This run uses the ASAP7 PDK with modified .lib files. The gates' delay, capacitance and power values were changed, so the results differ from those of the original ASAP7. The other PDK files (.lef, .gds, wire RC) are unchanged.

$ cat src/rtl/fpmul_stream_pkg.sv
// fpmul_stream_pkg
// Shared definitions for the streaming FP multiplier:
//   DEF_W / DEF_LAT / DEF_DEPTH / DEF_TAGW : default parameter values
//   result_t : one output-buffer entry, product plus the tag of its operation
package fpmul_stream_pkg;

    localparam int DEF_W     = 32;
    localparam int DEF_LAT   = 4;
    localparam int DEF_DEPTH = 8;
    localparam int DEF_TAGW  = 4;

    typedef struct packed {
        logic [DEF_W-1:0]    z;
        logic [DEF_TAGW-1:0] tag;
    } result_t;

endpackage

$ cat src/rtl/FPmul.sv
// FPmul
// Single-precision IEEE-754 multiplier core, fixed latency, no stall.
// Operands are sampled on every rising edge; the product of the pair sampled
// at edge k is presented on FP_Z after edge k+LAT-1, so a consumer that
// tracks validity separately captures it on edge k+LAT.
// Rounding is round-to-nearest-even; subnormal inputs and results flush to
// signed zero, overflow gives signed infinity, invalid cases give a quiet NaN.
// Ports:
//   clk  : clock
//   FP_A : operand A (32 bits)
//   FP_B : operand B (32 bits)
//   FP_Z : product  (32 bits)
module FPmul #(
    parameter int LAT = 4
) (
    input  logic        clk,
    input  logic [31:0] FP_A,
    input  logic [31:0] FP_B,
    output logic [31:0] FP_Z
);

    logic [31:0]       a_q;
    logic [31:0]       b_q;
    logic              sign;
    logic [7:0]        ea;
    logic [7:0]        eb;
    logic [47:0]       prod;
    logic [22:0]       frac;
    logic              guard;
    logic              sticky;
    logic [23:0]       frac_r;
    logic signed [9:0] exp_s;
    logic              a_zero, b_zero, a_inf, b_inf, a_nan, b_nan;
    logic [31:0]       z_comb;

    // Operand capture: this is the "sample" edge of the core latency.
    always_ff @(posedge clk) begin
        a_q <= FP_A;
        b_q <= FP_B;
    end

    // Whole multiply in one combinational step; the remaining latency is a
    // plain delay line, which keeps timing retiming-friendly.
    always_comb begin
        sign   = a_q[31] ^ b_q[31];
        ea     = a_q[30:23];
        eb     = b_q[30:23];
        a_zero = (ea == 8'd0);
        b_zero = (eb == 8'd0);
        a_inf  = (ea == 8'hFF) && (a_q[22:0] == 23'd0);
        b_inf  = (eb == 8'hFF) && (b_q[22:0] == 23'd0);
        a_nan  = (ea == 8'hFF) && (a_q[22:0] != 23'd0);
        b_nan  = (eb == 8'hFF) && (b_q[22:0] != 23'd0);
        prod   = {24'd0, 1'b1, a_q[22:0]} * {24'd0, 1'b1, b_q[22:0]};
        // Product of two [1,2) mantissas lies in [1,4); bit 47 selects the
        // normalisation shift.
        if (prod[47]) begin
            frac   = prod[46:24];
            guard  = prod[23];
            sticky = |prod[22:0];
        end else begin
            frac   = prod[45:23];
            guard  = prod[22];
            sticky = |prod[21:0];
        end
        exp_s  = $signed({2'b00, ea}) + $signed({2'b00, eb}) - 10'sd127
               + $signed({9'd0, prod[47]});
        frac_r = {1'b0, frac} + {23'd0, guard & (sticky | frac[0])};
        // Rounding carry out of the mantissa leaves frac_r[22:0] at zero,
        // so only the exponent needs bumping.
        if (frac_r[23]) begin
            exp_s = exp_s + 10'sd1;
        end
        if (a_nan || b_nan || (a_inf && b_zero) || (b_inf && a_zero)) begin
            z_comb = 32'h7FC0_0000;
        end else if (a_inf || b_inf) begin
            z_comb = {sign, 8'hFF, 23'd0};
        end else if (a_zero || b_zero) begin
            z_comb = {sign, 31'd0};
        end else if (exp_s >= 10'sd255) begin
            z_comb = {sign, 8'hFF, 23'd0};
        end else if (exp_s <= 10'sd0) begin
            z_comb = {sign, 31'd0};
        end else begin
            z_comb = {sign, exp_s[7:0], frac_r[22:0]};
        end
    end

    generate
        if (LAT == 1) begin : g_direct
            assign FP_Z = z_comb;
        end else begin : g_delay
            logic [31:0] z_pipe [LAT-1];
            always_ff @(posedge clk) begin
                z_pipe[0] <= z_comb;
                for (int i = 1; i < LAT - 1; i++) begin
                    z_pipe[i] <= z_pipe[i-1];
                end
            end
            assign FP_Z = z_pipe[LAT-2];
        end
    endgenerate

endmodule

$ cat src/rtl/fpmul_stream_fifo.sv
// fpmul_stream_fifo
// First-word-fall-through result buffer. rd_data always shows the head entry,
// so it stays put while the consumer stalls. Pointers wrap modulo DEPTH, which
// need not be a power of two.
// Ports:
//   clk, rst : clock, synchronous active-high reset (empties the buffer)
//   wr_en    : push wr_data this edge
//   wr_data  : entry to push
//   rd_en    : pop the head entry this edge
//   rd_data  : head entry (meaningless while empty)
//   empty    : no entries held
module fpmul_stream_fifo
    import fpmul_stream_pkg::*;
#(
    parameter int  DEPTH   = DEF_DEPTH,
    parameter type entry_t = result_t
) (
    input  logic   clk,
    input  logic   rst,
    input  logic   wr_en,
    input  entry_t wr_data,
    input  logic   rd_en,
    output entry_t rd_data,
    output logic   empty
);

    localparam int PW = $clog2(DEPTH);
    localparam int CW = $clog2(DEPTH + 1);

    entry_t          mem [DEPTH];
    logic [PW-1:0]   wr_ptr;
    logic [PW-1:0]   rd_ptr;
    logic [CW-1:0]   count;
    logic            full;

    function automatic logic [PW-1:0] next_ptr(input logic [PW-1:0] p);
        return (p == PW'(DEPTH - 1)) ? '0 : p + PW'(1);
    endfunction

    // Pointer and occupancy bookkeeping.
    always_ff @(posedge clk) begin
        if (rst) begin
            wr_ptr <= '0;
            rd_ptr <= '0;
            count  <= '0;
        end else begin
            if (wr_en) begin
                wr_ptr <= next_ptr(wr_ptr);
            end
            if (rd_en) begin
                rd_ptr <= next_ptr(rd_ptr);
            end
            unique case ({wr_en, rd_en})
                2'b10:   count <= count + CW'(1);
                2'b01:   count <= count - CW'(1);
                default: ;
            endcase
        end
    end

    // Storage needs no reset: only entries behind the pointers are ever read.
    always_ff @(posedge clk) begin
        if (wr_en) begin
            mem[wr_ptr] <= wr_data;
        end
    end

    assign rd_data = mem[rd_ptr];
    assign empty   = (count == '0);
    assign full    = (count == CW'(DEPTH));

    // The upstream credit counter never lets the pipeline hold more results
    // than there is free space, so these can only fire on a design bug.
    a_no_overflow:  assert property (@(posedge clk) disable iff (rst) !(wr_en && full));
    a_no_underflow: assert property (@(posedge clk) disable iff (rst) !(rd_en && empty));

endmodule

$ cat src/rtl/fpmul_stream.sv
// fpmul_stream
// Valid/ready streaming wrapper around the no-stall FPmul core. A credit count
// (inflight) covers results both in the core and in the output buffer, so an
// operation is accepted only when a buffer slot is guaranteed for its result.
// Ports:
//   clk, rst             : clock, synchronous active-high reset
//   in_valid / in_ready  : operand handshake
//   in_a, in_b, in_tag   : operands and user tag
//   out_valid / out_ready: result handshake
//   out_z, out_tag       : product and tag of the head result
//   inflight             : operations accepted but not yet transferred
module fpmul_stream
    import fpmul_stream_pkg::*;
#(
    parameter int W     = DEF_W,
    parameter int LAT   = DEF_LAT,
    parameter int DEPTH = DEF_DEPTH,
    parameter int TAGW  = DEF_TAGW
) (
    input  logic                       clk,
    input  logic                       rst,
    input  logic                       in_valid,
    output logic                       in_ready,
    input  logic [W-1:0]               in_a,
    input  logic [W-1:0]               in_b,
    input  logic [TAGW-1:0]            in_tag,
    output logic                       out_valid,
    input  logic                       out_ready,
    output logic [W-1:0]               out_z,
    output logic [TAGW-1:0]            out_tag,
    output logic [$clog2(DEPTH+1)-1:0] inflight
);

    localparam int             IW        = $clog2(DEPTH + 1);
    localparam logic [IW-1:0]  DEPTH_CNT = IW'(DEPTH);

    generate
        if (W != 32) begin : g_w_check
            $error("fpmul_stream: W must be 32 for the single-precision core");
        end
        if (TAGW != DEF_TAGW) begin : g_tagw_check
            $error("fpmul_stream: TAGW must match the package result_t");
        end
        if (DEPTH < LAT + 1) begin : g_depth_check
            $error("fpmul_stream: DEPTH must be at least LAT+1");
        end
    endgenerate

    logic [IW-1:0]   count;
    logic [LAT-1:0]  valid_sr;
    logic [TAGW-1:0] tag_sr [LAT];
    logic [W-1:0]    core_z;
    logic            accept;
    logic            xfer;
    logic            buf_empty;
    result_t         wr_data;
    result_t         rd_data;

    assign in_ready  = (count < DEPTH_CNT) && !rst;
    assign out_valid = !buf_empty && !rst;
    assign accept    = in_valid && in_ready;
    assign xfer      = out_valid && out_ready;
    assign inflight  = rst ? '0 : count;

    // Credit count plus the valid shift register that marks which core
    // outputs belong to accepted operations.
    always_ff @(posedge clk) begin
        if (rst) begin
            count    <= '0;
            valid_sr <= '0;
        end else begin
            valid_sr <= (valid_sr << 1) | LAT'(accept);
            unique case ({accept, xfer})
                2'b10:   count <= count + IW'(1);
                2'b01:   count <= count - IW'(1);
                default: ;
            endcase
        end
    end

    // Tags travel beside the core; entries not marked valid are ignored,
    // so this line needs no reset.
    always_ff @(posedge clk) begin
        tag_sr[0] <= in_tag;
        for (int i = 1; i < LAT; i++) begin
            tag_sr[i] <= tag_sr[i-1];
        end
    end

    FPmul #(
        .LAT (LAT)
    ) u_core (
        .clk  (clk),
        .FP_A (in_a),
        .FP_B (in_b),
        .FP_Z (core_z)
    );

    assign wr_data = '{z: core_z, tag: tag_sr[LAT-1]};

    fpmul_stream_fifo #(
        .DEPTH   (DEPTH),
        .entry_t (result_t)
    ) u_buf (
        .clk     (clk),
        .rst     (rst),
        .wr_en   (valid_sr[LAT-1]),
        .wr_data (wr_data),
        .rd_en   (xfer),
        .rd_data (rd_data),
        .empty   (buf_empty)
    );

    assign out_z   = rd_data.z;
    assign out_tag = rd_data.tag;

endmodule

$ cat config.mk
export PLATFORM = asap7
export DESIGN_NAME = fpmul_stream
export DESIGN_NICKNAME = d
export VERILOG_FILES = /design/src/rtl/fpmul_stream_pkg.sv /design/src/rtl/FPmul.sv /design/src/rtl/fpmul_stream_fifo.sv /design/src/rtl/fpmul_stream.sv
export SDC_FILE = /design/constraint.sdc
export NUM_CORES = 2
export LEC_CHECK = 0
export BC_NLDM_LIB_FILES = /design/modified/asap7sc7p5t_AO_RVT_FF_nldm_211120.lib /design/modified/asap7sc7p5t_INVBUF_RVT_FF_nldm_220122.lib /design/modified/asap7sc7p5t_OA_RVT_FF_nldm_211120.lib /design/modified/asap7sc7p5t_SIMPLE_RVT_FF_nldm_211120.lib /design/modified/asap7sc7p5t_SEQ_RVT_FF_nldm_220123.lib
export BUFFER_PORTS_ARGS = -buffer_cell BUFx2_ASAP7_75t_R
export CAP_MARGIN = 15
export CORE_MARGIN = 1
export CORE_UTILIZATION = 50
export CORNER = BC
export CTS_CLUSTER_SIZE = 20
export DETAILED_ROUTE_END_ITERATION = 8
export PLACE_DENSITY_LB_ADDON = 0.05
export SYNTH_ARGS = -nofsm -noshare
export SYNTH_HDL_FRONTEND = slang
export SYNTH_SLANG_ARGS = --single-unit
$ cat constraint.sdc
# times in ps, capacitances in fF
create_clock -name clk -period 1940 [get_ports clk]
set_input_delay 194 -clock clk [delete_from_list [all_inputs] [get_ports clk]]
set_output_delay 194 -clock clk [all_outputs]
set_load 2 [all_outputs]
$ cat asap7_excerpts/config.mk
# From asap7/config.mk (excerpt)
# A value set with ?= is a default, which the design's own settings replace.
export DONT_USE_CELLS          = *x1p*_ASAP7* *xp*_ASAP7*
export DONT_USE_CELLS          += SDF* ICG*
export MIN_ROUTING_LAYER       ?= M2
export MIN_CLK_ROUTING_LAYER   ?= M4
export MAX_ROUTING_LAYER       ?= M7
$ cat asap7_excerpts/tech.lef
# From asap7/lef/asap7_tech_1x_201209.lef (excerpt)
LAYER M2
  TYPE ROUTING ;
  DIRECTION HORIZONTAL ;
  WIDTH 0.018 ;
  PITCH 0.045 0.036 ;
END M2
LAYER M3
  TYPE ROUTING ;
  DIRECTION VERTICAL ;
  PITCH 0.036 ;
  WIDTH 0.018 ;
END M3
LAYER M4
  TYPE ROUTING ;
  DIRECTION HORIZONTAL ;
  PITCH 0.048 ;
  WIDTH 0.024 ;
END M4
LAYER M5
  TYPE ROUTING ;
  DIRECTION VERTICAL ;
  PITCH 0.048 ;
  WIDTH 0.024 ;
END M5
LAYER M6
  TYPE ROUTING ;
  DIRECTION HORIZONTAL ;
  PITCH 0.064 ;
  WIDTH 0.032 ;
END M6
LAYER M7
  TYPE ROUTING ;
  DIRECTION VERTICAL ;
  PITCH 0.064 ;
  WIDTH 0.032 ;
  TYPE ROUTING ;
  DIRECTION VERTICAL ;
END M7
# From asap7/lef/asap7sc7p5t_28_R_1x_220121a.lef (excerpt)
SITE asap7sc7p5t
  CLASS CORE ;
  SIZE 0.054 BY 0.270 ;
END asap7sc7p5t
$ cat asap7_excerpts/setRC.tcl
# From asap7/setRC.tcl (excerpt)
# kohm/um and fF/um, for estimates until the routed wires are extracted.
set_layer_rc -layer M2 -resistance 4.62311E-02 -capacitance 1.84542E-01
set_layer_rc -layer M3 -resistance 3.63251E-02 -capacitance 1.53955E-01
set_layer_rc -layer M4 -resistance 2.03083E-02 -capacitance 1.89434E-01
set_layer_rc -layer M5 -resistance 1.93005E-02 -capacitance 1.71593E-01
set_layer_rc -layer M6 -resistance 1.18619E-02 -capacitance 1.76146E-01
set_layer_rc -layer M7 -resistance 1.25311E-02 -capacitance 1.47030E-01
set_wire_rc -signal -resistance 3.23151E-02 -capacitance 1.73323E-01
set_wire_rc -clock -resistance 5.13971E-02 -capacitance 1.44549E-01
$ cat asap7_excerpts/modified/cells.lib
/* modified .lib: these are not the original PDK's values */
/* Excerpt of the modified library that the flow read. It holds, for a selection of cell families,
   the type with the most total area after synthesis. It also covers part of the worst setup path
   after synthesis. Delay tables are given for some arcs of that path, cut to the rows and columns
   near its slews and loads. Where several tables fit an arc's edges, the slowest sets its delay;
   tables that set no delay on this path are left out. Further tables are examples, with their first
   few index points only. All files have the units and conditions of the first. Everything else is
   left out. */
/* /design/modified/asap7sc7p5t_AO_RVT_FF_nldm_211120.lib (modified) */
library (asap7sc7p5t_AO_RVT_FF_nldm_211120) {
  delay_model : table_lookup;
  capacitive_load_unit (1,ff);
  leakage_power_unit : "1pW";
  time_unit : "1ps";
  voltage_unit : "1V";
  nom_voltage : 0.77;
  lu_table_template (delay_template_7x7_x1) {
    variable_1 : input_net_transition;
    variable_2 : total_output_net_capacitance;
  }
  cell (AO21x1_ASAP7_75t_R) {
    area : 0.08748;
    pin (Y) {
      direction : output;
      function : "(A1 * A2) + (B)";
      timing () {
        related_pin : "B";
        timing_sense : positive_unate;
        timing_type : combinational;
        when : "(!A1 * A2)";
        cell_rise (delay_template_7x7_x1) {
          index_1 ("10, 20, 40, 80");
          index_2 ("2.88, 5.76");
          values ( \
            "28.4111, 40.5369", \
            "31.9159, 44.0786", \
            "36.435, 48.6475", \
            "42.2748, 54.4858" \
          );
        }
      }
    }
    pin (A1) {
      direction : input;
      capacitance : 0.76881;
    }
    pin (A2) {
      direction : input;
      capacitance : 0.786375;
    }
    pin (B) {
      direction : input;
      capacitance : 0.786734;
    }
  }
  cell (AOI21x1_ASAP7_75t_R) {
    area : 0.11664;
    leakage_power () {
      value : 84.8322;
    }
    pin (Y) {
      direction : output;
      function : "(!A1 * !B) + (!A2 * !B)";
    }
    pin (A1) {
      direction : input;
      capacitance : 1.53734;
    }
    pin (A2) {
      direction : input;
      capacitance : 1.35131;
    }
    pin (B) {
      direction : input;
      capacitance : 1.53961;
    }
  }
}
/* /design/modified/asap7sc7p5t_INVBUF_RVT_FF_nldm_220122.lib (modified) */
library (asap7sc7p5t_INVBUF_RVT_FF_nldm_211120) {
  lu_table_template (delay_template_7x7_x1) {
    variable_1 : input_net_transition;
    variable_2 : total_output_net_capacitance;
  }
  cell (BUFx2_ASAP7_75t_R) {
    area : 0.0729;
    leakage_power () {
      value : 59.1454;
    }
    pin (Y) {
      direction : output;
      function : "A";
    }
    pin (A) {
      direction : input;
      capacitance : 0.709762;
    }
  }
  cell (BUFx6f_ASAP7_75t_R) {
    area : 0.1458;
    pin (Y) {
      direction : output;
      function : "A";
      timing () {
        related_pin : "A";
        timing_sense : positive_unate;
        timing_type : combinational;
        cell_rise (delay_template_7x7_x1) {
          index_1 ("20, 40");
          index_2 ("2.88, 5.76, 11.52");
          values ( \
            "21.2537, 23.6301, 27.6953", \
            "26.0814, 28.5245, 32.6915" \
          );
        }
      }
    }
    pin (A) {
      direction : input;
      capacitance : 1.63979;
    }
  }
  cell (INVx1_ASAP7_75t_R) {
    area : 0.04374;
    leakage_power () {
      value : 20.5482;
    }
    pin (Y) {
      direction : output;
      function : "!A";
      timing () {
        related_pin : "A";
        timing_sense : negative_unate;
        timing_type : combinational;
        cell_rise (delay_template_7x7_x1) {
          index_1 ("40, 80");
          index_2 ("1.44, 2.88, 5.76");
          values ( \
            "17.2325, 24.0136, 34.2816", \
            "23.285, 32.3243, 46.1477" \
          );
        }
      }
    }
    pin (A) {
      direction : input;
      capacitance : 0.786273;
    }
  }
}
/* /design/modified/asap7sc7p5t_OA_RVT_FF_nldm_211120.lib (modified) */
library (asap7sc7p5t_OA_RVT_FF_nldm_211120) {
  lu_table_template (delay_template_7x7_x1) {
    variable_1 : input_net_transition;
    variable_2 : total_output_net_capacitance;
  }
  cell (OA21x2_ASAP7_75t_R) {
    area : 0.10206;
    leakage_power () {
      value : 88.7947;
    }
    pin (Y) {
      direction : output;
      function : "(A1 * B) + (A2 * B)";
      timing () {
        related_pin : "A1";
        timing_sense : positive_unate;
        timing_type : combinational;
        cell_rise (delay_template_7x7_x1) {
          index_1 ("5, 10, 20");
          index_2 ("1.44, 2.88, 5.76");
          values ( \
            "25.406, 29.5166, 36.5578", \
            "27.7799, 31.8915, 38.9272", \
            "32.3314, 36.4007, 43.422" \
          );
        }
      }
    }
    pin (A1) {
      direction : input;
      capacitance : 0.791497;
    }
    pin (A2) {
      direction : input;
      capacitance : 0.830067;
    }
    pin (B) {
      direction : input;
      capacitance : 0.814491;
    }
  }
}
/* /design/modified/asap7sc7p5t_SIMPLE_RVT_FF_nldm_211120.lib (modified) */
library (asap7sc7p5t_SIMPLE_RVT_FF_nldm_250407) {
  lu_table_template (delay_template_7x7) {
    variable_1 : input_net_transition;
    variable_2 : total_output_net_capacitance;
  }
  power_lut_template (power_template_7x7) {
    variable_1 : input_transition_time;
    variable_2 : total_output_net_capacitance;
  }
  cell (AND2x2_ASAP7_75t_R) {
    area : 0.08748;
    cell_leakage_power : 75.8533;
    leakage_power () {
      value : 75.8533;
    }
    pin (Y) {
      direction : output;
      function : "(A * B)";
    }
    pin (A) {
      direction : input;
      capacitance : 0.616424;
    }
    pin (B) {
      direction : input;
      capacitance : 0.628942;
    }
  }
  cell (AND4x1_ASAP7_75t_R) {
    area : 0.10206;
    pin (Y) {
      direction : output;
      function : "(A * B * C * D)";
      timing () {
        related_pin : "C";
        timing_sense : positive_unate;
        timing_type : combinational;
        cell_fall (delay_template_7x7) {
          index_1 ("10, 20, 40");
          index_2 ("2.88, 5.76");
          values ( \
            "26.5857, 36.1925", \
            "30.7761, 40.4037", \
            "36.6922, 46.406" \
          );
        }
      }
    }
    pin (A) {
      direction : input;
      capacitance : 0.716773;
    }
    pin (B) {
      direction : input;
      capacitance : 0.669106;
    }
    pin (C) {
      direction : input;
      capacitance : 0.667201;
    }
    pin (D) {
      direction : input;
      capacitance : 0.686761;
    }
  }
  cell (FAx1_ASAP7_75t_R) {
    area : 0.20412;
    cell_leakage_power : 136.704;
    leakage_power () {
      value : 136.704;
    }
    pin (CON) {
      direction : output;
      function : "(!A * !B) + (!A * !CI) + (!B * !CI)";
      internal_power () {
        related_pin : "CI";
        rise_power (power_template_7x7) {
          index_1 ("5, 10");
          index_2 ("0.72, 1.44, 2.88");
          values ( \
            "0.439761, 0.44279, 0.44502", \
            "0.433289, 0.438039, 0.442141" \
          );
        }
      }
    }
    pin (SN) {
      direction : output;
      function : "(A * B * !CI) + (A * !B * CI) + (!A * B * CI) + (!A * !B * !CI)";
      timing () {
        related_pin : "B";
        timing_sense : positive_unate;
        timing_type : combinational;
        when : "(!A * CI)";
        cell_fall (delay_template_7x7) {
          index_1 ("10, 20, 40");
          index_2 ("1.44, 2.88, 5.76");
          values ( \
            "60.7231, 90.4957, 149.027", \
            "65.6133, 95.4734, 154.096", \
            "75.5332, 105.81, 164.587" \
          );
        }
      }
    }
    pin (A) {
      direction : input;
      capacitance : 3.00362;
    }
    pin (B) {
      direction : input;
      capacitance : 3.29571;
    }
    pin (CI) {
      direction : input;
      capacitance : 2.4274;
    }
  }
  cell (NAND2x1_ASAP7_75t_R) {
    area : 0.08748;
    cell_leakage_power : 39.4323;
    leakage_power () {
      value : 39.4323;
    }
    pin (Y) {
      direction : output;
      function : "(!A) + (!B)";
      timing () {
        related_pin : "A";
        timing_sense : negative_unate;
        timing_type : combinational;
        cell_rise (delay_template_7x7) {
          index_1 ("5, 10, 20");
          index_2 ("0.72, 1.44");
          values ( \
            "9.15083, 11.5135", \
            "11.0849, 13.4617", \
            "14.5073, 17.3353" \
          );
        }
      }
    }
    pin (A) {
      direction : input;
      capacitance : 1.38109;
    }
    pin (B) {
      direction : input;
      capacitance : 1.3831;
    }
  }
  cell (NOR2x1_ASAP7_75t_R) {
    area : 0.08748;
    cell_leakage_power : 36.6983;
    leakage_power () {
      value : 36.6983;
    }
    pin (Y) {
      direction : output;
      function : "(!A * !B)";
      timing () {
        related_pin : "A";
        timing_sense : negative_unate;
        timing_type : combinational;
        cell_rise (delay_template_7x7) {
          index_1 ("20, 40");
          index_2 ("0.72, 1.44, 2.88");
          values ( \
            "10.0734, 12.5188, 16.8601", \
            "12.2935, 15.3025, 20.4963" \
          );
        }
      }
      internal_power () {
        related_pin : "B";
        rise_power (power_template_7x7) {
          index_1 ("5, 10");
          index_2 ("0.72, 1.44, 2.88");
          values ( \
            "0.349666, 0.357747, 0.364246", \
            "0.340682, 0.347383, 0.356215" \
          );
        }
      }
    }
    pin (A) {
      direction : input;
      capacitance : 1.12212;
    }
    pin (B) {
      direction : input;
      capacitance : 1.13732;
    }
  }
  cell (OR2x2_ASAP7_75t_R) {
    area : 0.08748;
    cell_leakage_power : 105.731;
    leakage_power () {
      value : 105.731;
    }
    pin (Y) {
      direction : output;
      function : "(A) + (B)";
    }
    pin (A) {
      direction : input;
      capacitance : 0.688943;
    }
    pin (B) {
      direction : input;
      capacitance : 0.68645;
    }
  }
  cell (OR4x1_ASAP7_75t_R) {
    area : 0.10206;
    pin (Y) {
      direction : output;
      function : "(A) + (B) + (C) + (D)";
      timing () {
        related_pin : "D";
        timing_sense : positive_unate;
        timing_type : combinational;
        cell_fall (delay_template_7x7) {
          index_1 ("5, 10, 20, 40");
          index_2 ("0.72, 1.44, 2.88, 5.76");
          values ( \
            "35.4136, 39.4136, 45.9563, 56.9701", \
            "36.5186, 40.5157, 47.0515, 58.0643", \
            "38.6123, 42.6203, 49.1558, 60.1486", \
            "41.9157, 46.0089, 52.6386, 63.7252" \
          );
        }
      }
    }
    pin (A) {
      direction : input;
      capacitance : 0.788316;
    }
    pin (B) {
      direction : input;
      capacitance : 0.736374;
    }
    pin (C) {
      direction : input;
      capacitance : 0.734801;
    }
    pin (D) {
      direction : input;
      capacitance : 0.756532;
    }
  }
  cell (XNOR2x2_ASAP7_75t_R) {
    area : 0.16038;
    cell_leakage_power : 114.23;
    leakage_power () {
      value : 114.23;
    }
    pin (Y) {
      direction : output;
      function : "(A * B) + (!A * !B)";
      timing () {
        related_pin : "B";
        timing_sense : non_unate;
        timing_type : combinational;
        cell_rise (delay_template_7x7) {
          index_1 ("20, 40");
          index_2 ("1.44, 2.88, 5.76");
          values ( \
            "44.8634, 49.0305, 56.5193", \
            "51.4906, 55.6618, 63.1545" \
          );
        }
      }
    }
    pin (A) {
      direction : input;
      capacitance : 1.14717;
    }
    pin (B) {
      direction : input;
      capacitance : 1.0752;
    }
  }
}
/* /design/modified/asap7sc7p5t_SEQ_RVT_FF_nldm_220123.lib (modified) */
library (asap7sc7p5t_SEQ_RVT_FF_nldm_220123) {
  lu_table_template (delay_template_7x7) {
    variable_1 : input_net_transition;
    variable_2 : total_output_net_capacitance;
  }
  power_lut_template (passive_power_template_7x1) {
    variable_1 : input_transition_time;
  }
  cell (DFFHQNx1_ASAP7_75t_R) {
    area : 0.2916;
    leakage_power () {
      value : 93.4328;
    }
    pin (QN) {
      direction : output;
      function : "IQN";
      timing () {
        related_pin : "CLK";
        timing_sense : non_unate;
        timing_type : rising_edge;
        cell_rise (delay_template_7x7) {
          index_1 ("5, 10");
          index_2 ("1.44, 2.88");
          values ( \
            "62.6757, 71.8806", \
            "65.2666, 74.482" \
          );
        }
      }
    }
    pin (CLK) {
      direction : input;
      capacitance : 0.600311;
      internal_power () {
        when : "(!D * !QN)";
        fall_power (passive_power_template_7x1) {
          index_1 ("5, 10, 20");
          values ( \
            "0.781034, 0.774729, 0.769118" \
          );
        }
      }
    }
    pin (D) {
      direction : input;
      capacitance : 0.714552;
    }
    ff (IQN,IQNN) {
      clocked_on : "CLK";
      next_state : "!D";
    }
  }
}
The following results are with the modified .lib, not the original.
# Yosys cells after proc, flatten, opt, wreduce, memory -nomap -nowiden
# Memory sizes are Yosys's and may differ from the RTL's. A register that Yosys moved wholly into a read port is not among the register bits.
# Index checks and enable logic that the tools add are counted.
dict set report totals {
  register_bits 82
  ramBits 400
  inputBits 72
  word_cells 83
  n_memories 3
}
# name depth word_bits read_ports rd_ports_with_merged_regs wr line
set mem_list {}
lappend mem_list {u_buf.mem 8 36 1 1 1 fpmul_stream_fifo.sv:30} ;# entry_t mem [DEPTH];
lappend mem_list {u_core.g_delay.z_pipe 3 32 3 0 3 FPmul.sv:93} ;# logic [31:0] z_pipe [LAT-1];
lappend mem_list {tag_sr 4 4 4 0 4 fpmul_stream.sv:51} ;# logic [TAGW-1:0] tag_sr [LAT];
dict set report op_classes {
  addsub 11
  mul 1
  order_cmp 3
  n_eq_ne 8
  muxes 18
  n_bitwise 4
  reduce_logical 28
}
# operator n
set ops {}
lappend ops {{2-to-1 mux 31 bit} 4}
lappend ops {{multiplier 24 x 24 -> 48 bit} 1}
lappend ops {{logical NOT 23 bit} 2}
lappend ops {{nonzero test 23 bit} 2}
lappend ops {{2-to-1 mux 32 bit} 1}
lappend ops {{adder 23 x 1 -> 24 bit} 1}
lappend ops {{2-to-1 mux 23 bit} 1}
lappend ops {{OR reduction 23 bit} 1}
lappend ops {{OR reduction 22 bit} 1}
lappend ops {{equality test 8 bit (second input constant)} 2}
lappend ops {{logical NOT 8 bit} 2}
lappend ops {{case mux 4 bit (2 select lines)} 2}
lappend ops {{2-to-1 mux 3 bit} 4}
lappend ops {{adder 10 x 2 -> 10 bit} 1}
lappend ops {{adder 10 x 2 -> 10 bit (second input constant)} 1}
lappend ops {{greater-or-equal comparator 10 x 9 -> 1 bit (second input constant)} 1}
lappend ops {{less-or-equal comparator 10 x 1 -> 1 bit (second input constant)} 1}
lappend ops {{logical AND 1 bit} 10}
lappend ops {{2-to-1 mux 10 bit} 1}
lappend ops {{subtractor 10 x 8 -> 10 bit (second input constant)} 1}
lappend ops {{adder 8 x 8 -> 9 bit} 1}
lappend ops {{adder 4 x 1 -> 4 bit (second input constant)} 2}
lappend ops {{subtractor 4 x 1 -> 4 bit (second input constant)} 2}
lappend ops {{adder 3 x 1 -> 3 bit (second input constant)} 2}
lappend ops {{14 further kinds} 26}

# Logic depth before layout (Yosys ltp)
dict set report depth {
  word_depth 13
  depth_mapped 38
  depth_no_buf 31
}

# Cells and area by module
# From an unflattened synthesis, not the netlist that was laid out.
dict set report hier_totals {
  cells_unflattened 4985
  area_unflattened_um2 581.028
}
# mod instances cells_per_inst area_each_um2
set modules_own_cells {}
lappend modules_own_cells {FPmul 1 3330 367.970}
lappend modules_own_cells {fpmul_stream_fifo 1 1567 201.102}
lappend modules_own_cells {fpmul_stream 1 88 11.956}

# Least setup slack after synthesis
# OpenSTA, ideal clock, no wires.
dict set report synth_path {
  path_kind {reg-to-reg}
  startpoint {register u_core.a_q[22]}
  endpoint {memory u_core.g_delay.z_pipe[0][10]}
  setup_time_ps 25.2
  t_arrival_ps 1780.3
  required_time_ps 1914.8
  setup_slack_ps 134.5
  stages_incl_launch_ff 36
  synth_period_minus_slack_ps 1805.5
  path_cell_list {DFFHQNx1 > BUFx6f > BUFx2 > BUFx2 > BUFx2 > NOR2x1 > FAx1 > FAx1 > FAx1 > INVx1 > FAx1 > INVx1 > FAx1 > INVx1 > FAx1 > INVx1 > FAx1 > XOR2x2 > AND2x2 > AND4x1 > AO21x1 > AO21x1 > AOI21x1 > OA21x2 > OR4x1 > BUFx3 > AND4x1 > OR4x1 > OR4x1 > OR5x1 > XNOR2x2 > AO21x1 > NOR3x1 > OR5x2 > BUFx3 > NOR2x1}
}
# element line
set synth_rtl {}
lappend synth_rtl {{from (decl)} FPmul.sv:22} ;# logic [31:0] a_q;
lappend synth_rtl {{from (signal assigned)} FPmul.sv:38} ;# a_q <= FP_A;
lappend synth_rtl {{to (decl)} FPmul.sv:93}

# Cells and area after synthesis, for the excerpt's cell types
# cell_type n area_um2
set synth_cells_by_type {}
lappend synth_cells_by_type {DFFHQNx1 485 141.426}
lappend synth_cells_by_type {FAx1 481 98.182}
lappend synth_cells_by_type {NOR2x1 553 48.376}
lappend synth_cells_by_type {INVx1 1020 44.615}
lappend synth_cells_by_type {AOI21x1 236 27.527}
lappend synth_cells_by_type {XNOR2x2 150 24.057}
lappend synth_cells_by_type {NAND2x1 254 22.220}
lappend synth_cells_by_type {AND2x2 252 22.045}
lappend synth_cells_by_type {BUFx2 289 21.068}
lappend synth_cells_by_type {OA21x2 169 17.248}
lappend synth_cells_by_type {OR2x2 160 13.997}
lappend synth_cells_by_type {AO21x1 102 8.923}
lappend synth_cells_by_type {AND4x1 31 3.164}
lappend synth_cells_by_type {OR4x1 27 2.756}
lappend synth_cells_by_type {BUFx6f 3 0.437}
lappend synth_cells_by_type {{types not in the excerpt (31)} 593 72.725}
lappend synth_cells_by_type {total 4805 568.766}

# Cell delays on the worst setup path before layout
# OpenSTA, ideal clock, no wires.
dict set report synth_path_start {
  path_kind {reg-to-reg}
  launch_clock_arrival_ps 0.0
}
# cell_type arc edges in_slew_ps fanout load_cap_fF arc_delay_ps out_arrival_ps
set synth_path_arcs {}
lappend synth_path_arcs {DFFHQNx1 {CLK -> QN} {rise -> rise} 0.0 1 1.64 61.4 61.4}
lappend synth_path_arcs {BUFx6f {A -> Y} {rise -> rise} 31.4 9 11.35 30.4 91.8}
lappend synth_path_arcs {BUFx2 {A -> Y} {rise -> rise} 21.3 10 10.50 41.9 133.6}
lappend synth_path_arcs {BUFx2 {A -> Y} {rise -> rise} 47.2 10 8.30 44.0 177.6}
lappend synth_path_arcs {BUFx2 {A -> Y} {rise -> rise} 39.1 10 11.16 47.9 225.5}
lappend synth_path_arcs {NOR2x1 {B -> Y} {rise -> fall} 50.4 1 3.30 23.8 249.3}
lappend synth_path_arcs {FAx1 {B -> SN} {fall -> fall} 30.3 1 3.00 103.2 352.5}
lappend synth_path_arcs {FAx1 {A -> CON} {fall -> rise} 83.1 1 3.00 71.0 423.6}
lappend synth_path_arcs {FAx1 {CON -> SN} {rise -> fall} 98.8 1 3.00 56.0 479.6}
lappend synth_path_arcs {FAx1 {A -> CON} {fall -> rise} 103.3 1 0.79 49.5 529.1}
lappend synth_path_arcs {FAx1 {CON -> SN} {rise -> fall} 66.9 1 0.79 27.5 556.6}
lappend synth_path_arcs {INVx1 {A -> Y} {fall -> rise} 60.3 1 3.00 28.7 585.3}
lappend synth_path_arcs {{(+16 left out)} n/a n/a n/a n/a n/a n/a n/a}
lappend synth_path_arcs {OR4x1 {D -> Y} {fall -> fall} 12.0 1 0.85 37.7 1329.0}
lappend synth_path_arcs {BUFx3 {A -> Y} {fall -> fall} 14.8 8 7.71 29.5 1358.5}
lappend synth_path_arcs {AND4x1 {C -> Y} {fall -> fall} 22.2 3 3.27 32.7 1391.3}
lappend synth_path_arcs {OR4x1 {A -> Y} {fall -> fall} 28.3 4 3.78 52.3 1443.5}
lappend synth_path_arcs {OR4x1 {D -> Y} {fall -> fall} 35.0 4 3.31 53.4 1496.9}
lappend synth_path_arcs {OR5x1 {A -> Y} {fall -> fall} 32.2 3 2.94 55.5 1552.4}
lappend synth_path_arcs {XNOR2x2 {B -> Y} {fall -> rise} 32.7 3 2.01 50.7 1603.2}
lappend synth_path_arcs {AO21x1 {B -> Y} {rise -> rise} 20.2 3 3.96 36.5 1639.7}
lappend synth_path_arcs {NOR3x1 {C -> Y} {rise -> fall} 42.3 2 1.45 22.1 1661.8}
lappend synth_path_arcs {OR5x2 {C -> Y} {fall -> fall} 23.8 4 5.01 67.0 1728.8}
lappend synth_path_arcs {BUFx3 {A -> Y} {fall -> fall} 33.0 10 11.23 40.3 1769.0}
lappend synth_path_arcs {NOR2x1 {A -> Y} {fall -> rise} 30.6 1 0.71 11.2 1780.3}
dict set report synth_path_end {
  t_arrival_ps 1780.3
  required_time_ps 1914.8
  setup_slack_ps 134.5
}

The following results are with the modified .lib, not the original.
==> metrics.txt <==
cts hold-fix bufs=0; Slew headroom=slightly below 6%; initial core utilization=approximately half; RePlAce Congestion=~0.58; total wire length=11,900 µm; port bufs=113; largest net degree at the start of global routing=96; Crit Reg-Reg Startpoint=u_core.b_q[4]$_DFF_P_; Final Cycle Share=95.8%; clock latency on the worst-skew pair=123 ps; die width=~36 µm; setup violators final=0; Synth async-reset ratio=0%; Crit Path Max Fanout=24; unrepaired setup endpoints after global routing=false; TritonCTS clock tree=built; area grow syn2layout=2.64%; die footprint=1280 µm²; dpl cell area=572 µm²; M2 wire length=4730 µm; clock slew at reported path FFs=23 ps; Final ANT Viol Nets=0; reg2reg end=u_core.g_delay.z_pipe[0][0]$_SDFF_PP0_; Critical Path Most Common Cell=FAx1; Final Hold Viols=0; Setup CP Type=flop to flop; maximum clock path buffer count=3; first-pass GRT wire length=approximately 19,000 µm; CP startpoint=u_core.b_q[4]$_DFF_P_; setup slack, reg-to-reg=81 ps; routed vias=around 36,000; Slew @ Worst Pin=301 ps; initial detailed-routing violation count=889; IO Pins=114; CP endpoint kind=flop; clk_skew=18.0 ps; post-synth design cell area=569 µm²; die height=35.7 µm; M4 WL post-DR=approximately 900 µm; Tmin final=1859 ps; hpwl dp=8810 µm; fin nets=5,298; GRT overflow=0; Worst path max stage delay=129 ps; beginning of the worst hold path=u_core.g_delay.z_pipe[0][51]$_DFF_P_; Syn Area/Cell=~0.12 µm²; HP Class=flop to flop; cell accounting for the most synthesized area=DFFHQNx1; sequential share of the synthesized area=between 20 and 25%; Avg WL per Cell=2.35 µm; H-tree depth=1; top cell type's share of synthesized area=24.9%; Slowest-stage cell, CP=DFFHQNx3; ratio of cells with drive above 1 in the final layout=27.7%; outcome=finished clean; First-pass DRT Iterations=6; Slew Viols, Final=0; Synthesized Nets=~5,400; TritonCTS Buffers=28; highest clock rate=0.538 GHz; most common flop cell mapped by yosys=DFFHQNx1; post-route cell area=584 µm²; diode count=0; vias in the first global route=33,600; CP required=2033 ps; DRC=0; Vias/cell=slightly above 7; CP arrival=1952 ps; number of synthesized register bits=485; synth top area cells=DFFHQNx1 (25%), FAx1 (17%), NOR2x1 (8.5%), INVx1 (7.8%), AOI21x1 (4.8%); Synth cell types=46; cells on worst reg2reg path=29; M3 WL=6150 µm; setup_tns=0 ps; Synth Instances=4,805; fillers=6,252; core area=between 1000 and 1500 µm²; Syn. warnings=2; Max Cap Violations=0; crit path launch type=flop; gr usage total=11.4%; number of core rows=124; worst setup path endpoint=u_core.g_delay.z_pipe[0][0]$_SDFF_PP0_; Root Driver=BUFx8; Clock Sinks=485
## critical path, delay by kind of cell (launching register included)
family | cells | cell delay (ps)
XOR/XNOR | 1 | 53
AND/OR/NAND/NOR | 6 | 364
adder cells (fa/ha/maj) | 7 | 681
AO/OA/AOI/OAI | 11 | 474
buffers and inverters | 4 | 110
flip-flops | 1 | 129
## cells by family (layout without fill, tap and decap cells)
kind of cell,Yosys count,in the layout,share of synthesized area [%]
compound gates,751,751,15.0
fa+ha+maj,524,524,18.3
flops,485,485,24.9
xor+xnor,250,250,7.06
simple gates,1476,1476,23.1
buf+inv,1319,1272,11.7
## synthesized netlist by cell type (57+ instances only)
master,n
NAND2x1,254
AOI21x1,236
OA21x2,169
AO21x1,102
XNOR2x2,150
BUFx2,289
DFFHQNx1,485
OAI21x1,57
INVx1,1020
OR3x1,93
AND3x1,73
XOR2x2,96
OA211x2,127
AND2x2,252
NOR2x1,553
FAx1,481
OR2x2,160
## worst min-delay path by stage
| stage | slack (ps) | depth (start not counted) | endpoint |
|---|---|---|---|
| global route | 40 | 1 | u_core.g_delay.z_pipe[0][82]$_DFF_P_ |
| floorplan | 47 | 1 | tag_sr[1][0]$_DFF_P_ |
| CTS | 34 | 1 | u_core.g_delay.z_pipe[0][83]$_DFF_P_ |
| global placement | 47 | 1 | tag_sr[2][0]$_DFF_P_ |
| finish | 36 | 1 | u_core.g_delay.z_pipe[0][83]$_DFF_P_ |
| detailed placement | 47 | 1 | tag_sr[2][2]$_DFF_P_ |
## final cells by class
type                       instances  area, µm²  area share (%)
multi-input combinational       3001        361            61.8
inverter                        1020       44.6            7.65
clock inverter                     1      0.321          0.0549
tap                              311       9.07            1.55
sequential                       485        142            24.3
timing repair buffer             209       17.0            2.92
clock buffer                      42       9.91            1.70
## registers in the layout, summed over array words and instances, names as in the netlist, 4 cells and up, named ones only
signal,count
u_core.g_delay.z_pipe,96
tag_sr,16
valid_sr,4
count,4
u_core.a_q,32
u_core.b_q,32
u_buf.count,4
u_buf.mem,288
## layout by cell type (no fill, tap or decap), drive strengths merged, types with 32 or more instances in the layout
cell / instances
AND3: 74
INV: 1020
XOR2: 96
OAI21: 57
OA21: 169
AOI21: 236
MAJ: 43
OR3: 94
BUF: 251
XNOR2: 154
NOR2: 554
NAND2: 254
OA211: 127
AND2: 252
FA: 481
AND4: 32
DFFHQN: 485
OR2: 160
AO21: 102
## through the flow
stage | util [%] | hold WS, ps | setup slack, ps | cells
2_1_floorplan | - | 47.2 | 135 | 4805
3_3_place_gp | 50.7 | 47.2 | 67.2 | 5011
3_5_place_dp | 50.7 | 47.4 | 42.7 | 5011
4_1_cts | 51.6 | 34.4 | 23.3 | 5054
5_1_grt | 51.7 | 39.9 | 10.1 | 5069
6_report | 51.7 | 36.5 | 81.0 | 5069
## repair_timing
item,in CTS,in global routing
setup endpoints to repair,0,22
setup buffers,0,15
gates resized for setup,0,4
## per-layer routing
| layer | up-vias | global-route usage, % | part of all wire (%) |
|---|---|---|---|
| M3 | 1549 | 24.5 | 52 |
| M1 | 13400 | - | - |
| M2 | 21000 | 27.9 | 40 |
| M5 | 0 | 0.845 | 0.97 |
| M7 | - | 0 | 0 |
| M4 | 114 | 1.69 | 7.6 |
| M6 | 0 | 0 | 0 |
Power is left out: the tool's default activity adds up to more than one toggle a clock period on the data nets, which glitch-free logic cannot reach.
